Note: the PDK is modified. The flow below ran on ASAP7 with modified .lib files, in which the cells' delays, pin capacitances and power were randomly rescaled. The results are therefore not those of the original ASAP7. The other PDK files (.lef, .gds, wire RC) are unchanged.

===== src/rtl/rom_port_arbiter.sv =====
// rom_port_arbiter: shares the instruction ROM read port between the fetch
// port (F) and the data/literal port (D). Round-robin grant with a per-port
// registered response and valid/ready backpressure. Also counts the cycles in
// which both ports were eligible.
module rom_port_arbiter #(
  parameter int unsigned ADDR_W = 11,
  parameter int unsigned DATA_W = 32,
  parameter int unsigned CNT_W  = 16
) (
  input  logic              clk,
  input  logic              rst,
  // fetch port
  input  logic              f_req,
  input  logic [ADDR_W-1:0] f_addr,
  output logic              f_gnt,
  output logic              f_rvalid,
  output logic [DATA_W-1:0] f_rdata,
  input  logic              f_rready,
  // data port
  input  logic              d_req,
  input  logic [ADDR_W-1:0] d_addr,
  output logic              d_gnt,
  output logic              d_rvalid,
  output logic [DATA_W-1:0] d_rdata,
  input  logic              d_rready,
  // ROM side
  output logic [ADDR_W-1:0] rom_addr,
  input  logic [DATA_W-1:0] rom_inst,
  // statistics
  output logic [CNT_W-1:0]  conflict_cnt
);

  // 1 when D holds the most recent grant, so F wins the next conflict
  logic last_gnt_d;
  logic elig_f;
  logic elig_d;
  logic both_elig;

  // Eligibility: a full, undrained response register blocks its port
  always_comb begin
    elig_f    = f_req && (!f_rvalid || f_rready);
    elig_d    = d_req && (!d_rvalid || d_rready);
    both_elig = elig_f && elig_d;
  end

  // Round-robin grant; never depends on rom_inst, suppressed during reset
  always_comb begin
    f_gnt    = 1'b0;
    d_gnt    = 1'b0;
    if (!rst) begin
      f_gnt = elig_f && (!elig_d || last_gnt_d);
      d_gnt = elig_d && (!elig_f || !last_gnt_d);
    end
    rom_addr = d_gnt ? d_addr : f_addr;
  end

  // Response registers, grant history and saturating conflict counter
  always_ff @(posedge clk) begin
    if (rst) begin
      f_rvalid     <= 1'b0;
      f_rdata      <= '0;
      d_rvalid     <= 1'b0;
      d_rdata      <= '0;
      last_gnt_d   <= 1'b1;
      conflict_cnt <= '0;
    end else begin
      if (f_gnt) begin
        f_rdata  <= rom_inst;
        f_rvalid <= 1'b1;
      end else if (f_rready) begin
        f_rvalid <= 1'b0;
      end

      if (d_gnt) begin
        d_rdata  <= rom_inst;
        d_rvalid <= 1'b1;
      end else if (d_rready) begin
        d_rvalid <= 1'b0;
      end

      if (f_gnt) begin
        last_gnt_d <= 1'b0;
      end else if (d_gnt) begin
        last_gnt_d <= 1'b1;
      end

      if (both_elig && (conflict_cnt != {CNT_W{1'b1}})) begin
        conflict_cnt <= conflict_cnt + CNT_W'(1);
      end
    end
  end

endmodule


===== config.mk =====
export PLATFORM = asap7
export DESIGN_NAME = rom_port_arbiter
export DESIGN_NICKNAME = d
export VERILOG_FILES = /design/src/rtl/rom_port_arbiter.sv
export SDC_FILE = /design/constraint.sdc
export NUM_CORES = 1
export LEC_CHECK = 0
export ABC_AREA = 1
export BC_NLDM_LIB_FILES = /design/modified/asap7sc7p5t_AO_RVT_FF_nldm_211120.lib /design/modified/asap7sc7p5t_INVBUF_RVT_FF_nldm_220122.lib /design/modified/asap7sc7p5t_OA_RVT_FF_nldm_211120.lib /design/modified/asap7sc7p5t_SIMPLE_RVT_FF_nldm_211120.lib /design/modified/asap7sc7p5t_SEQ_RVT_FF_nldm_220123.lib
export BUFFER_PORTS_ARGS = -buffer_cell BUFx4_ASAP7_75t_R
export CAP_MARGIN = 5
export CORE_UTILIZATION = 40
export CORNER = BC
export CTS_CLUSTER_DIAMETER = 15
export DETAILED_ROUTE_END_ITERATION = 10
export MAX_ROUTING_LAYER = M5
export PLACE_DENSITY_LB_ADDON = 0.25
export SYNTH_ARGS = -nofsm -noshare
export SYNTH_HDL_FRONTEND = slang
export SYNTH_SLANG_ARGS = --single-unit

===== constraint.sdc =====
# times in ps, capacitances in fF
create_clock -name clk -period 500 [get_ports clk]
set_clock_uncertainty 10 [all_clocks]
set_input_delay 25 -clock clk [delete_from_list [all_inputs] [get_ports clk]]
set_output_delay 25 -clock clk [all_outputs]
set_load 0.5 [all_outputs]

===== asap7_excerpts/config.mk =====
# From asap7/config.mk (excerpt)
# A value set with ?= is a default, which the design's own settings replace.
export DONT_USE_CELLS          = *x1p*_ASAP7* *xp*_ASAP7*
export DONT_USE_CELLS          += SDF* ICG*
export IO_PLACER_H             ?= M4
export IO_PLACER_V             ?= M5
export PLACE_DENSITY ?= 0.60
export MIN_ROUTING_LAYER       ?= M2
export MIN_CLK_ROUTING_LAYER   ?= M4
export MAX_ROUTING_LAYER       ?= M7

===== asap7_excerpts/tech.lef =====
# From asap7/lef/asap7_tech_1x_201209.lef (excerpt)
LAYER M2
  TYPE ROUTING ;
  DIRECTION HORIZONTAL ;
  WIDTH 0.018 ;
  PITCH 0.045 0.036 ;
END M2
LAYER M3
  TYPE ROUTING ;
  DIRECTION VERTICAL ;
  PITCH 0.036 ;
  WIDTH 0.018 ;
END M3
LAYER M4
  TYPE ROUTING ;
  DIRECTION HORIZONTAL ;
  PITCH 0.048 ;
  WIDTH 0.024 ;
END M4
LAYER M5
  TYPE ROUTING ;
  DIRECTION VERTICAL ;
  PITCH 0.048 ;
  WIDTH 0.024 ;
END M5
LAYER M6
  TYPE ROUTING ;
  DIRECTION HORIZONTAL ;
  PITCH 0.064 ;
  WIDTH 0.032 ;
END M6
LAYER M7
  TYPE ROUTING ;
  DIRECTION VERTICAL ;
  PITCH 0.064 ;
  WIDTH 0.032 ;
  TYPE ROUTING ;
  DIRECTION VERTICAL ;
END M7
# From asap7/lef/asap7sc7p5t_28_R_1x_220121a.lef (excerpt)
SITE asap7sc7p5t
  CLASS CORE ;
  SIZE 0.054 BY 0.270 ;
END asap7sc7p5t

===== asap7_excerpts/setRC.tcl =====
# From asap7/setRC.tcl (excerpt)
# kohm/um and fF/um, for estimates until the routed wires are extracted.
set_layer_rc -layer M2 -resistance 4.62311E-02 -capacitance 1.84542E-01
set_layer_rc -layer M3 -resistance 3.63251E-02 -capacitance 1.53955E-01
set_layer_rc -layer M4 -resistance 2.03083E-02 -capacitance 1.89434E-01
set_layer_rc -layer M5 -resistance 1.93005E-02 -capacitance 1.71593E-01
set_layer_rc -layer M6 -resistance 1.18619E-02 -capacitance 1.76146E-01
set_layer_rc -layer M7 -resistance 1.25311E-02 -capacitance 1.47030E-01
set_wire_rc -signal -resistance 3.23151E-02 -capacitance 1.73323E-01
set_wire_rc -clock -resistance 5.13971E-02 -capacitance 1.44549E-01

===== asap7_excerpts/modified/cells.lib =====
/* modified .lib (not the original values) */
/* An excerpt, not the whole library; the values are the modified ones that the flow read. Cells:
   for some kinds of gate, the type with the most instances after synthesis of run 1. It also covers
   part of the worst setup path after synthesis of run 1. Delay tables are given for some arcs of
   that path, cut to the rows and columns near its slews and loads. Further tables are examples,
   with their first few index points only. All files have the units and conditions of the first.
   Other cells, attributes and tables are omitted. */
/* /design/modified/asap7sc7p5t_AO_RVT_FF_nldm_211120.lib (modified) */
library (asap7sc7p5t_AO_RVT_FF_nldm_211120) {
  delay_model : table_lookup;
  capacitive_load_unit (1,ff);
  leakage_power_unit : "1pW";
  time_unit : "1ps";
  voltage_unit : "1V";
  nom_voltage : 0.77;
  lu_table_template (delay_template_7x7_x1) {
    variable_1 : input_net_transition;
    variable_2 : total_output_net_capacitance;
  }
  power_lut_template (power_template_7x7_x1) {
    variable_1 : input_transition_time;
    variable_2 : total_output_net_capacitance;
  }
  cell (AO21x1_ASAP7_75t_R) {
    area : 0.08748;
    leakage_power () {
      value : 59.871;
    }
    pin (Y) {
      direction : output;
      function : "(A1 * A2) + (B)";
      max_capacitance : 46.08;
      timing () {
        related_pin : "A1";
        timing_sense : positive_unate;
        timing_type : combinational;
        cell_rise (delay_template_7x7_x1) {
          index_1 ("5, 10");
          index_2 ("0.72, 1.44, 2.88");
          values ( \
            "15.0127, 17.7822, 22.7429", \
            "16.0817, 18.8557, 23.8098" \
          );
        }
      }
      internal_power () {
        related_pin : "B";
        when : "(!A1 * !A2)";
        rise_power (power_template_7x7_x1) {
          index_1 ("5, 10");
          index_2 ("0.72, 1.44, 2.88");
          values ( \
            "0.0871941, 0.0912961, 0.0948535", \
            "0.0830074, 0.0863828, 0.0900648" \
          );
        }
      }
    }
    pin (A1) {
      direction : input;
      capacitance : 0.576607;
    }
    pin (A2) {
      direction : input;
      capacitance : 0.589781;
    }
    pin (B) {
      direction : input;
      capacitance : 0.590051;
    }
  }
}
/* /design/modified/asap7sc7p5t_INVBUF_RVT_FF_nldm_220122.lib (modified) */
library (asap7sc7p5t_INVBUF_RVT_FF_nldm_211120) {
  lu_table_template (delay_template_7x7_x1) {
    variable_1 : input_net_transition;
    variable_2 : total_output_net_capacitance;
  }
  power_lut_template (power_template_7x7_x1) {
    variable_1 : input_transition_time;
    variable_2 : total_output_net_capacitance;
  }
  cell (BUFx2_ASAP7_75t_R) {
    area : 0.0729;
    leakage_power () {
      value : 60.885;
    }
    pin (Y) {
      direction : output;
      function : "A";
      max_capacitance : 92.16;
    }
    pin (A) {
      direction : input;
      capacitance : 0.467404;
    }
  }
  cell (BUFx6f_ASAP7_75t_R) {
    area : 0.1458;
    pin (Y) {
      direction : output;
      function : "A";
      max_capacitance : 184.32;
      timing () {
        related_pin : "A";
        timing_sense : positive_unate;
        timing_type : combinational;
        cell_rise (delay_template_7x7_x1) {
          index_1 ("40, 80");
          index_2 ("5.76, 11.52");
          values ( \
            "32.4235, 37.1602", \
            "39.7051, 44.5999" \
          );
        }
      }
    }
    pin (A) {
      direction : input;
      capacitance : 1.07986;
    }
  }
  cell (INVx1_ASAP7_75t_R) {
    area : 0.04374;
    leakage_power () {
      value : 11.0895;
    }
    pin (Y) {
      direction : output;
      function : "!A";
      max_capacitance : 46.08;
      internal_power () {
        related_pin : "A";
        rise_power (power_template_7x7_x1) {
          index_1 ("5, 10");
          index_2 ("0.72, 1.44");
          values ( \
            "0.128013, 0.131842", \
            "0.123255, 0.125559" \
          );
        }
      }
    }
    pin (A) {
      direction : input;
      capacitance : 0.560647;
    }
  }
  cell (INVx3_ASAP7_75t_R) {
    area : 0.0729;
    pin (Y) {
      direction : output;
      function : "!A";
      max_capacitance : 92.16;
      timing () {
        related_pin : "A";
        timing_sense : negative_unate;
        timing_type : combinational;
        cell_rise (delay_template_7x7_x1) {
          index_1 ("40, 80");
          index_2 ("5.76, 11.52, 23.04");
          values ( \
            "34.1897, 48.3812, 70.1427", \
            "45.9896, 64.5542, 93.6368" \
          );
        }
      }
    }
    pin (A) {
      direction : input;
      capacitance : 1.60675;
    }
  }
}
/* /design/modified/asap7sc7p5t_OA_RVT_FF_nldm_211120.lib (modified) */
library (asap7sc7p5t_OA_RVT_FF_nldm_211120) {
  lu_table_template (delay_template_7x7_x1) {
    variable_1 : input_net_transition;
    variable_2 : total_output_net_capacitance;
  }
  cell (OA21x2_ASAP7_75t_R) {
    area : 0.10206;
    pin (Y) {
      direction : output;
      function : "(A1 * B) + (A2 * B)";
      max_capacitance : 92.16;
      timing () {
        related_pin : "A1";
        timing_sense : positive_unate;
        timing_type : combinational;
        cell_rise (delay_template_7x7_x1) {
          index_1 ("10, 20");
          index_2 ("1.44, 2.88");
          values ( \
            "30.7132, 35.259", \
            "35.7452, 40.2442" \
          );
        }
      }
    }
    pin (A1) {
      direction : input;
      capacitance : 0.531787;
    }
    pin (A2) {
      direction : input;
      capacitance : 0.557701;
    }
    pin (B) {
      direction : input;
      capacitance : 0.547236;
    }
  }
  cell (OAI21x1_ASAP7_75t_R) {
    area : 0.11664;
    leakage_power () {
      value : 33.8826;
    }
    pin (Y) {
      direction : output;
      function : "(!A1 * !A2) + (!B)";
      max_capacitance : 46.08;
    }
    pin (A1) {
      direction : input;
      capacitance : 1.06572;
    }
    pin (A2) {
      direction : input;
      capacitance : 0.927871;
    }
    pin (B) {
      direction : input;
      capacitance : 1.18585;
    }
  }
}
/* /design/modified/asap7sc7p5t_SIMPLE_RVT_FF_nldm_211120.lib (modified) */
library (asap7sc7p5t_SIMPLE_RVT_FF_nldm_250407) {
  lu_table_template (delay_template_7x7) {
    variable_1 : input_net_transition;
    variable_2 : total_output_net_capacitance;
  }
  cell (AND3x1_ASAP7_75t_R) {
    area : 0.08748;
    cell_leakage_power : 38.0446;
    leakage_power () {
      value : 38.0446;
    }
    pin (Y) {
      direction : output;
      function : "(A * B * C)";
      max_capacitance : 46.08;
      timing () {
        related_pin : "A";
        timing_sense : positive_unate;
        timing_type : combinational;
        cell_rise (delay_template_7x7) {
          index_1 ("5, 10, 20");
          index_2 ("0.72, 1.44, 2.88");
          values ( \
            "18.9206, 21.9957, 27.2466", \
            "20.429, 23.487, 28.7297", \
            "23.419, 26.493, 31.7523" \
          );
        }
      }
    }
    pin (A) {
      direction : input;
      capacitance : 0.56839;
    }
    pin (B) {
      direction : input;
      capacitance : 0.532829;
    }
    pin (C) {
      direction : input;
      capacitance : 0.561513;
    }
  }
  cell (NAND2x1_ASAP7_75t_R) {
    area : 0.08748;
    cell_leakage_power : 50.3857;
    leakage_power () {
      value : 50.3857;
    }
    pin (Y) {
      direction : output;
      function : "(!A) + (!B)";
      max_capacitance : 46.08;
      timing () {
        related_pin : "A";
        timing_sense : negative_unate;
        timing_type : combinational;
        cell_rise (delay_template_7x7) {
          index_1 ("5, 10, 20");
          index_2 ("0.72, 1.44");
          values ( \
            "11.3222, 14.2455", \
            "13.7152, 16.656", \
            "17.9497, 21.4487" \
          );
        }
      }
    }
    pin (A) {
      direction : input;
      capacitance : 1.08977;
    }
    pin (B) {
      direction : input;
      capacitance : 1.09136;
    }
  }
  cell (NOR2x1_ASAP7_75t_R) {
    area : 0.08748;
    cell_leakage_power : 22.019;
    leakage_power () {
      value : 22.019;
    }
    pin (Y) {
      direction : output;
      function : "(!A * !B)";
      max_capacitance : 46.08;
    }
    pin (A) {
      direction : input;
      capacitance : 1.01318;
    }
    pin (B) {
      direction : input;
      capacitance : 1.0269;
    }
  }
  cell (NOR2x2_ASAP7_75t_R) {
    area : 0.1458;
    pin (Y) {
      direction : output;
      function : "(!A * !B)";
      max_capacitance : 92.16;
      timing () {
        related_pin : "A";
        timing_sense : negative_unate;
        timing_type : combinational;
        cell_fall (delay_template_7x7) {
          index_1 ("10, 20, 40, 80");
          index_2 ("1.44, 2.88, 5.76");
          values ( \
            "13.1768, 16.0126, 21.4455", \
            "16.7163, 20.3112, 26.3451", \
            "21.4929, 26.2213, 34.0504", \
            "27.9811, 34.0887, 44.3909" \
          );
        }
      }
    }
    pin (A) {
      direction : input;
      capacitance : 1.96073;
    }
    pin (B) {
      direction : input;
      capacitance : 2.07072;
    }
  }
  cell (XOR2x2_ASAP7_75t_R) {
    area : 0.16038;
    cell_leakage_power : 59.9336;
    leakage_power () {
      value : 59.9336;
    }
    pin (Y) {
      direction : output;
      function : "(A * !B) + (!A * B)";
      max_capacitance : 92.16;
      timing () {
        related_pin : "A";
        timing_sense : non_unate;
        timing_type : combinational;
        cell_rise (delay_template_7x7) {
          index_1 ("5, 10, 20");
          index_2 ("1.44, 2.88");
          values ( \
            "25.818, 28.7075", \
            "27.458, 30.3521", \
            "30.3102, 33.2067" \
          );
        }
      }
    }
    pin (A) {
      direction : input;
      capacitance : 0.946035;
    }
    pin (B) {
      direction : input;
      capacitance : 1.02765;
    }
  }
}
/* /design/modified/asap7sc7p5t_SEQ_RVT_FF_nldm_220123.lib (modified) */
library (asap7sc7p5t_SEQ_RVT_FF_nldm_220123) {
  lu_table_template (delay_template_7x7) {
    variable_1 : input_net_transition;
    variable_2 : total_output_net_capacitance;
  }
  power_lut_template (passive_power_template_7x1) {
    variable_1 : input_transition_time;
  }
  cell (DFFHQNx1_ASAP7_75t_R) {
    area : 0.2916;
    leakage_power () {
      value : 87.4048;
    }
    pin (QN) {
      direction : output;
      function : "IQN";
      max_capacitance : 46.08;
      timing () {
        related_pin : "CLK";
        timing_sense : non_unate;
        timing_type : rising_edge;
        cell_rise (delay_template_7x7) {
          index_1 ("5, 10, 20");
          index_2 ("1.44, 2.88");
          values ( \
            "41.5365, 47.6368", \
            "43.2536, 49.3609", \
            "46.172, 52.2712" \
          );
        }
      }
    }
    pin (CLK) {
      direction : input;
      capacitance : 0.52201;
      internal_power () {
        when : "(!D * !QN)";
        fall_power (passive_power_template_7x1) {
          index_1 ("5, 10, 20");
          values ( \
            "0.744537, 0.738527, 0.733178" \
          );
        }
      }
    }
    pin (D) {
      direction : input;
      capacitance : 0.62135;
    }
    ff (IQN,IQNN) {
      clocked_on : "CLK";
      next_state : "!D";
    }
  }
}

Results with the modified .lib:
Cells and area after synthesis of run 1, for the excerpt's cell types

Cells by type:

| cell type                     | number | area of all instances (µm²) |
|---|---|---|
| INVx1                         | 119    | 5.205 |
| AO21x1                        | 88     | 7.698 |
| DFFHQNx1                      | 83     | 24.203 |
| AND3x1                        | 23     | 2.012 |
| NOR2x1                        | 22     | 1.925 |
| BUFx2                         | 20     | 1.458 |
| NAND2x1                       | 18     | 1.575 |
| XOR2x2                        | 4      | 0.642 |
| OAI21x1                       | 4      | 0.467 |
| NOR2x2                        | 2      | 0.292 |
| OA21x2                        | 2      | 0.204 |
| BUFx6f                        | 1      | 0.146 |
| INVx3                         | 1      | 0.073 |
| types not in the excerpt (10) | 111    | 12.349 |
| all cells                     | 498    | 58.247 |

Cell delays on the worst setup path before layout of run 1

Ideal clock, no wire load.

Path type: register to register
Launch clock arrival: 0.0 ps

Arc by arc:

| cell type | pins      | edges        | slew at the input (ps) | fanout | load capacitance (fF) | arc delay (ps) | arrival at the output (ps) |
|---|---|---|---|---|---|---|---|
| DFFHQNx1  | CLK -> QN | rise -> rise | 0.0                    | 2      | 2.46                  | 44.1           | 44.1 |
| NOR2x2    | A -> Y    | rise -> fall | 26.2                   | 2      | 2.62                  | 21.4           | 65.6 |
| NOR2x2    | B -> Y    | fall -> rise | 23.5                   | 6      | 4.99                  | 25.1           | 90.7 |
| OAI21x1   | B -> Y    | rise -> fall | 33.6                   | 8      | 5.38                  | 42.9           | 133.6 |
| INVx3     | A -> Y    | fall -> rise | 58.4                   | 7      | 6.17                  | 40.8           | 174.4 |
| BUFx6f    | A -> Y    | rise -> rise | 50.2                   | 10     | 7.46                  | 35.7           | 210.1 |
| OA21x2    | A1 -> Y   | rise -> rise | 19.0                   | 1      | 0.62                  | 32.7           | 242.8 |

Data arrival time: 242.8 ps
Data required time: 473.8 ps
Path slack: 231.1 ps

Results with the modified .lib:
==> metrics.txt, run 1 <==
# TYPE chip_impl_metric gauge
chip_impl_metric{name="groute.usage.overall",unit=""} 0.117
chip_impl_metric{name="ios",unit=""} 155
chip_impl_metric{name="initial_core_utilization",unit=""} 0.409
chip_impl_metric{name="remaining_drcs",unit=""} 0
chip_impl_metric{name="n_diodes",unit=""} 0
chip_impl_metric{name="syn_area_per_cell",unit="sq um"} 0.117
chip_impl_metric{name="detailed_place_hpwl",unit="mm"} 1.06
chip_impl_metric{name="worst-endpoint-required",unit="ps"} 465
chip_impl_metric{name="final.min_clock_period",unit="ps"} 448
chip_impl_metric{name="syn_to_final_growth",unit="%"} 38.8
chip_impl_metric{name="hold_slack",unit="ps"} 4.14
chip_impl_metric{name="finish.net_count",unit=""} 764
chip_impl_metric{name="layout-drive-gt1-share",unit=""} 0.374
chip_impl_metric{name="pin_count_of_the_biggest_net_entering_global_routing",unit=""} 56
chip_impl_metric{name="postRouteAntennaNets",unit=""} 0
chip_impl_metric{name="cts-buffers-inserted",unit=""} 9
chip_impl_metric{name="placed_area",unit="sq um"} 74.5
chip_impl_info{name="dominantRegCellSynth",value="DFFHQNx1"} 1
chip_impl_metric{name="setup_viol",unit=""} 0
chip_impl_metric{name="wl_per_cell",unit="um"} 1.81
chip_impl_info{name="setup.worst_path.start_class",value="register"} 1
chip_impl_info{name="path_delay_family",value="simple AND/OR/NAND/NOR gates"} 1
chip_impl_metric{name="power.density_cell_area",unit="nW/um^2"} 7000
chip_impl_metric{name="synthesis.nets",unit=""} 558
chip_impl_metric{name="rrSetupSlack",unit="ps"} 163
chip_impl_metric{name="first_iter_violations",unit=""} 124
chip_impl_info{name="synth.area.top_cells",value="DFFHQNx1, AOI21x1, AO21x1"} 1
chip_impl_metric{name="cp.arrival",unit="ps"} 413
chip_impl_metric{name="slew_violations",unit=""} 0
chip_impl_metric{name="postSynthCellCount",unit=""} 498
chip_impl_metric{name="ys_warn_count",unit=""} 1
chip_impl_metric{name="clk_transition_reported_paths",unit="ps"} 30
chip_impl_metric{name="floorplan.die.height",unit="um"} 14.1
chip_impl_metric{name="floorplan.die.width",unit="um"} 14.1
chip_impl_metric{name="worst_slew_pin_slew",unit="ps"} 196
chip_impl_metric{name="synth-seq-area-share",unit=""} 0.416
chip_impl_metric{name="htreeDepth",unit=""} 3
chip_impl_metric{name="clock.fmax",unit="MHz"} 2230
chip_impl_info{name="result_of_the_run",value="completed"} 1
chip_impl_metric{name="power.static_leakage",unit="nW"} 28.7
chip_impl_metric{name="n_fill_cell",unit=""} 776
chip_impl_metric{name="timing.final.crit_share",unit=""} 0.896
chip_impl_metric{name="timing.max_slew.rel_slack",unit=""} 0.388
chip_impl_info{name="cell_by_cell_trace_of_the_critical_path",value="OAI21x1 -> NOR2x1 -> NAND2x1 -> INVx1 -> BUFx4"} 1
chip_impl_info{name="post_synth_most_frequent_cells",value="INVx1, AO21x1, DFFHQNx1"} 1
chip_impl_metric{name="clock_latency",unit="ps"} 76
chip_impl_metric{name="finish.cell_count_without_fillers",unit=""} 797
chip_impl_info{name="timing.critical_path.slowest_stage_cell",value="NAND2x1"} 1
chip_impl_info{name="cts_tree",value="done"} 1
chip_impl_info{name="rsz0062_at_grt",value="false"} 1
chip_impl_metric{name="ir_drop",unit="V"} 0.00190
chip_impl_metric{name="critical_path_peak_fanout",unit=""} 20
chip_impl_metric{name="timing.max_cap.violations",unit=""} 0
chip_impl_metric{name="count_of_final_hold_check_violations",unit=""} 0
chip_impl_metric{name="netlist_area",unit="sq um"} 58.2
chip_impl_metric{name="cp_slowest_stage_delay",unit="ps"} 124
chip_impl_metric{name="total_negative_slack_for_setup_checks",unit="ps"} 0
chip_impl_metric{name="path_buf_inv",unit=""} 2
chip_impl_metric{name="globalplace.congestion",unit=""} 0.702
chip_impl_metric{name="cts_buffer_depth",unit=""} 2
chip_impl_metric{name="number_of_global_route_vias_before_repair",unit=""} 4872
chip_impl_metric{name="synthDistinctLibCells",unit=""} 23
chip_impl_metric{name="synth_seq_cells",unit=""} 83
chip_impl_metric{name="number_of_cell_rows",unit=""} 44
chip_impl_info{name="critPathCaptureType",value="output port"} 1
chip_impl_info{name="root_buffer",value="BUFx4"} 1
chip_impl_metric{name="design.die.area",unit="sq um"} 198
chip_impl_metric{name="vias_per_cell",unit=""} 6.05
chip_impl_metric{name="placed_cells_incl_taps",unit=""} 715
chip_impl_info{name="synthDominantAreaCellType",value="DFFHQNx1"} 1
chip_impl_metric{name="buffer_ports.inserted",unit=""} 154
chip_impl_metric{name="synthDominantCellAreaShare",unit=""} 0.416
chip_impl_metric{name="post_cts.repair.setup_buffers",unit=""} 0
chip_impl_info{name="type_of_the_worst_min_delay_path",value="primary input to register"} 1
chip_impl_metric{name="async_reset_ff_frac",unit=""} 0
chip_impl_info{name="yosys.cell_count.top_type",value="INVx1"} 1
chip_impl_metric{name="overflow_left_after_global_routing",unit=""} 0
chip_impl_metric{name="clock_sinks",unit=""} 83
chip_impl_metric{name="detail_route.wirelength",unit="mm"} 1.44
chip_impl_metric{name="placeableCoreArea",unit="sq um"} 142
chip_impl_metric{name="grt_first_pass_wirelength",unit="mm"} 2.27
chip_impl_metric{name="route.vias.total",unit=""} 4822
chip_impl_metric{name="drt_pass1_iterations",unit=""} 3
chip_impl_info{name="critPathKind",value="register to output port"} 1
chip_impl_metric{name="finalInstanceArea",unit="sq um"} 80.9
-- power by group --
part	switching, mW	total, mW	internal (mW)	leakage, nW
logic	0.0579	0.135	0.0768	20.3
registers	0.0101	0.288	0.278	7.79
clock network	0.0869	0.144	0.0568	0.676
total	0.155	0.566	0.411	28.7
-- registers in the layout, summed over array words and instances (netlist names) --
name,count
conflict_cnt,16
d_rdata,32
d_rvalid,1
f_rdata,32
f_rvalid,1
last_gnt_d,1
-- cells in the final DEF, fill, tap and decap left out, drive strengths merged --
master and instances:
XOR2 4, NOR2 24, NAND3 2, BUF 234
OAI21 4, DFFHQN 83, OA21 2, INV 128
AND3 23, AO21 88, NAND2 19, AOI21 78
AOI211 1, AND4 3, AND2 15, AO221 1
-- kinds of logic after synthesis --
| kind of cell | share of synthesized area |
|---|---|
| buf+inv | 0.133 |
| simple gates | 0.135 |
| compound gates | 0.305 |
| flops | 0.416 |
| xor+xnor | 0.0110 |
-- path summary, 6_finish.rpt --
| check | from | end | depth (start not counted) |
|---|---|---|---|
| setup / recovery | d_rvalid$_SDFFE_PP0P_ | d_gnt | 5 |
| hold / removal | rst | conflict_cnt[9]$_SDFFE_PP0P_ | 3 |
| hold reg to reg | d_rdata[9]$_SDFFE_PP0P_ | d_rdata[9]$_SDFFE_PP0P_ | 1 |
| setup reg to reg | f_rvalid$_SDFFE_PP0P_ | d_rdata[4]$_SDFFE_PP0P_ | 7 |
-- tightest hold or removal path, cell delays in order --
cell and delay, ps:
BUFx2 16, BUFx4 45, AOI21x1 13
-- metal layers --
layer  global-route usage  wire (um)  vias up
M7                      -          0        -
M6                      -          0        0
M5                 0.0321         65        0
M4                 0.0320        148       81
M3                  0.169        647      292
M2                  0.205        582     2483
M1                      -          -     1966
-- area by class of cell --
class	instances	area [sq um]	share of cell area
Clock buffer	10	1.06	0.0132
Clock inverter	6	0.452	0.00559
Inverter	122	5.39	0.0667
Multi-Input combinational cell	264	26.3	0.325
Sequential cell	83	24.2	0.299
Tap cell	88	2.57	0.0317
Timing Repair Buffer	224	20.9	0.258
-- metrics by stage --
step	setup slack [ps]	util	total power, mW
final	51.9	0.568	0.566
after global routing	29.4	0.568	0.584
after CTS	53.3	0.568	0.569
after detailed placement	128	0.523	0.422
after global placement	133	0.523	0.421
after floorplan	231	-	0.361
-- repair_timing --
action	4_1_cts	5_1_grt
hold buffers	66	0
endpoints found under the hold margin	76	0
resized for setup	0	0
Power figures use the tool's default switching activity.
==> inputs of run 2 (changes only) <==
Clock period 500 ps to 440 ps, I/O delays scaled along.
Results with the modified .lib:
==> run 2 against run 1 <==
Against the previous run:
- largest power group unchanged
- via count is 0.23% lower
- critical path depth rose by 2
- utilization rose by 0.12 points
- setup slack worse by 20 ps
- combinational power up 15%
- highest routed layer unchanged
- global-route usage barely moved
- cell count fell by 0.38%
- largest cell class unchanged
==> metrics.txt, run 2 (synthesis results as in run 1) <==
# TYPE chip_impl_metric gauge
chip_impl_info{name="result_of_the_run",value="completed"} 1
chip_impl_metric{name="netSwitchingFraction",unit=""} 0.267
chip_impl_metric{name="timing.final.crit_share",unit=""} 0.928
chip_impl_metric{name="cts_buffer_depth",unit=""} 2
chip_impl_metric{name="worst_slew_pin_slew",unit="ps"} 258
chip_impl_metric{name="detail_route.wirelength",unit="mm"} 1.43
chip_impl_metric{name="switching_power_total",unit="mW"} 0.177
chip_impl_metric{name="htreeDepth",unit=""} 3
chip_impl_metric{name="route.vias.total",unit=""} 4811
chip_impl_metric{name="final.setup.worst_slack",unit="ps"} 31.5
chip_impl_metric{name="placed_area",unit="sq um"} 74.6
chip_impl_metric{name="routed-wl-m3",unit="um"} 652
chip_impl_info{name="layout_common_cells",value="BUFx4, INVx1, AO21x1, DFFHQNx1, AOI21x1"} 1
chip_impl_metric{name="timing.max_slew.rel_slack",unit=""} 0.193
chip_impl_metric{name="critical_path_peak_fanout",unit=""} 16
chip_impl_info{name="cts_tree",value="done"} 1
chip_impl_info{name="rsz0062_at_grt",value="false"} 1
chip_impl_metric{name="finish.cell_count_without_fillers",unit=""} 794
chip_impl_metric{name="layout-drive-gt1-share",unit=""} 0.374
chip_impl_metric{name="syn_to_final_growth",unit="%"} 39.1
chip_impl_metric{name="wl_per_cell",unit="um"} 1.80
chip_impl_metric{name="buffer_ports.inserted",unit=""} 154
chip_impl_metric{name="placeableCoreArea",unit="sq um"} 142
chip_impl_metric{name="cp.arrival",unit="ps"} 377
chip_impl_metric{name="timing.max_cap.violations",unit=""} 0
chip_impl_info{name="setup.worst_path.start_class",value="register"} 1
chip_impl_metric{name="wl_m4",unit="um"} 146
chip_impl_metric{name="drt_pass1_iterations",unit=""} 3
chip_impl_metric{name="postRouteAntennaNets",unit=""} 0
chip_impl_metric{name="remaining_drcs",unit=""} 0
chip_impl_metric{name="setup_viol",unit=""} 0
chip_impl_metric{name="detailed_place_hpwl",unit="mm"} 1.04
chip_impl_metric{name="clock_sinks",unit=""} 83
chip_impl_metric{name="clock_latency",unit="ps"} 77
chip_impl_metric{name="pin_count_of_the_biggest_net_entering_global_routing",unit=""} 78
chip_impl_metric{name="finalInstanceArea",unit="sq um"} 81.1
chip_impl_metric{name="wl_m2",unit="um"} 559
chip_impl_metric{name="clock.fmax",unit="MHz"} 2450
chip_impl_info{name="critPathKind",value="register to output port"} 1
chip_impl_metric{name="ir_drop",unit="V"} 0.00208
chip_impl_metric{name="ios",unit=""} 155
chip_impl_metric{name="power.combinational.fraction",unit=""} 0.232
chip_impl_metric{name="power.density_cell_area",unit="nW/um^2"} 8210
chip_impl_metric{name="post_cts.repair.setup_buffers",unit=""} 0
chip_impl_info{name="final_common_cell",value="BUFx4"} 1
chip_impl_metric{name="placed_cells_incl_taps",unit=""} 715
chip_impl_metric{name="first_iter_violations",unit=""} 101
chip_impl_metric{name="vias_per_cell",unit=""} 6.06
chip_impl_metric{name="worst-endpoint-required",unit="ps"} 408
chip_impl_metric{name="power.share.clock",unit=""} 0.276
chip_impl_metric{name="number_of_cell_rows",unit=""} 44
chip_impl_metric{name="initial_core_utilization",unit=""} 0.409
chip_impl_metric{name="total_negative_slack_for_setup_checks",unit="ps"} 0
chip_impl_metric{name="n_diodes",unit=""} 0
chip_impl_metric{name="final.min_clock_period",unit="ps"} 409
chip_impl_info{name="reg_top3",value="d_rdata x32, f_rdata x32, conflict_cnt x16"} 1
chip_impl_metric{name="finish.net_count",unit=""} 762
chip_impl_metric{name="floorplan.die.width",unit="um"} 14.1
chip_impl_metric{name="grt_first_pass_wirelength",unit="mm"} 2.25
chip_impl_metric{name="share_seq_of_total_power",unit=""} 0.491
chip_impl_metric{name="design.die.area",unit="sq um"} 198
chip_impl_info{name="critPathCaptureType",value="output port"} 1
chip_impl_metric{name="power.internal",unit="mW"} 0.488
chip_impl_metric{name="rrSetupSlack",unit="ps"} 43
chip_impl_info{name="type_of_the_worst_min_delay_path",value="primary input to register"} 1
chip_impl_metric{name="number_of_global_route_vias_before_repair",unit=""} 4860
chip_impl_metric{name="pre_cts_setup_slack",unit="ps"} 47.5
chip_impl_metric{name="clk_transition_reported_paths",unit="ps"} 30
chip_impl_metric{name="power.static_leakage",unit="nW"} 29.0
chip_impl_metric{name="overflow_left_after_global_routing",unit=""} 0
chip_impl_info{name="root_buffer",value="BUFx4"} 1
chip_impl_metric{name="cts-buffers-inserted",unit=""} 9
chip_impl_metric{name="floorplan.die.height",unit="um"} 14.1
chip_impl_metric{name="slew_violations",unit=""} 0
chip_impl_metric{name="post-route-util",unit=""} 0.569
chip_impl_metric{name="groute.usage.overall",unit=""} 0.116
chip_impl_metric{name="count_of_final_hold_check_violations",unit=""} 0
chip_impl_metric{name="globalplace.congestion",unit=""} 0.685
[run 2: changes by cell type in the layout (fill, tap and decap cells not counted)]
cell and delta:
BUFx6f +1, NAND2x1 -1, NAND2x2 +1, BUFx16f +1, INVx3 -1, BUFx2 -2
INVx1 -1, BUFx3 -1
[run 2: area by class of cell]
type,count,area [sq um]
Inverter,122,5.39
Fill cell,734,61.4
Multi-Input combinational cell,264,26.4
Tap cell,88,2.57
Sequential cell,83,24.2
Clock buffer,11,1.39
Clock inverter,4,0.335
Timing Repair Buffer,222,20.8
[run 2: per-layer routing]
layer	up-vias	part of all wire	track usage
M1	1961	-	-
M2	2494	0.39	0.196
M3	276	0.46	0.173
M4	80	0.10	0.0332
M5	0	0.049	0.0351
M6	0	0	-
M7	-	0	-
[run 2: power groups by stage]
stage / Sequential, mW / Combinational (mW) / Clock [mW]
after floorplan: 0.336 / 0.0746 / 0
after CTS: 0.327 / 0.155 / 0.187
after global placement: 0.338 / 0.142 / 0
after global routing: 0.328 / 0.163 / 0.195
final: 0.327 / 0.155 / 0.184
after detailed placement: 0.338 / 0.143 / 0
[run 2: final timing paths]
path	from	endpoint	cells after the start
min	rom_inst[9]	d_rdata[9]$_SDFFE_PP0P_	5
min reg2reg	d_rdata[16]$_SDFFE_PP0P_	d_rdata[16]$_SDFFE_PP0P_	1
max reg2reg	f_rvalid$_SDFFE_PP0P_	d_rdata[7]$_SDFFE_PP0P_	7
max	f_rvalid$_SDFFE_PP0P_	f_gnt	7
[run 2: stage by stage]
stage | power [mW] | hold slack [ps]
after CTS | 0.670 | 1.64
final | 0.666 | 3.85
after floorplan | 0.411 | 21.7
after detailed placement | 0.481 | 31.5
after global routing | 0.686 | 1.51
after global placement | 0.480 | 30.8
[run 2: worst max-delay path: stages (launching register included)]
cell and delay [ps]:
DFFHQNx1 53, NOR2x2 22, NOR2x2 27, OAI21x1 30, INVx3 58, NAND2x2 48
INVx2 21, BUFx4 35
[run 2: timing repair]
action                                 CTS  global route
endpoints found under the hold margin   66             0
hold buffers                            64             0
resized for setup                        1             0
setup endpoints to repair               11             0
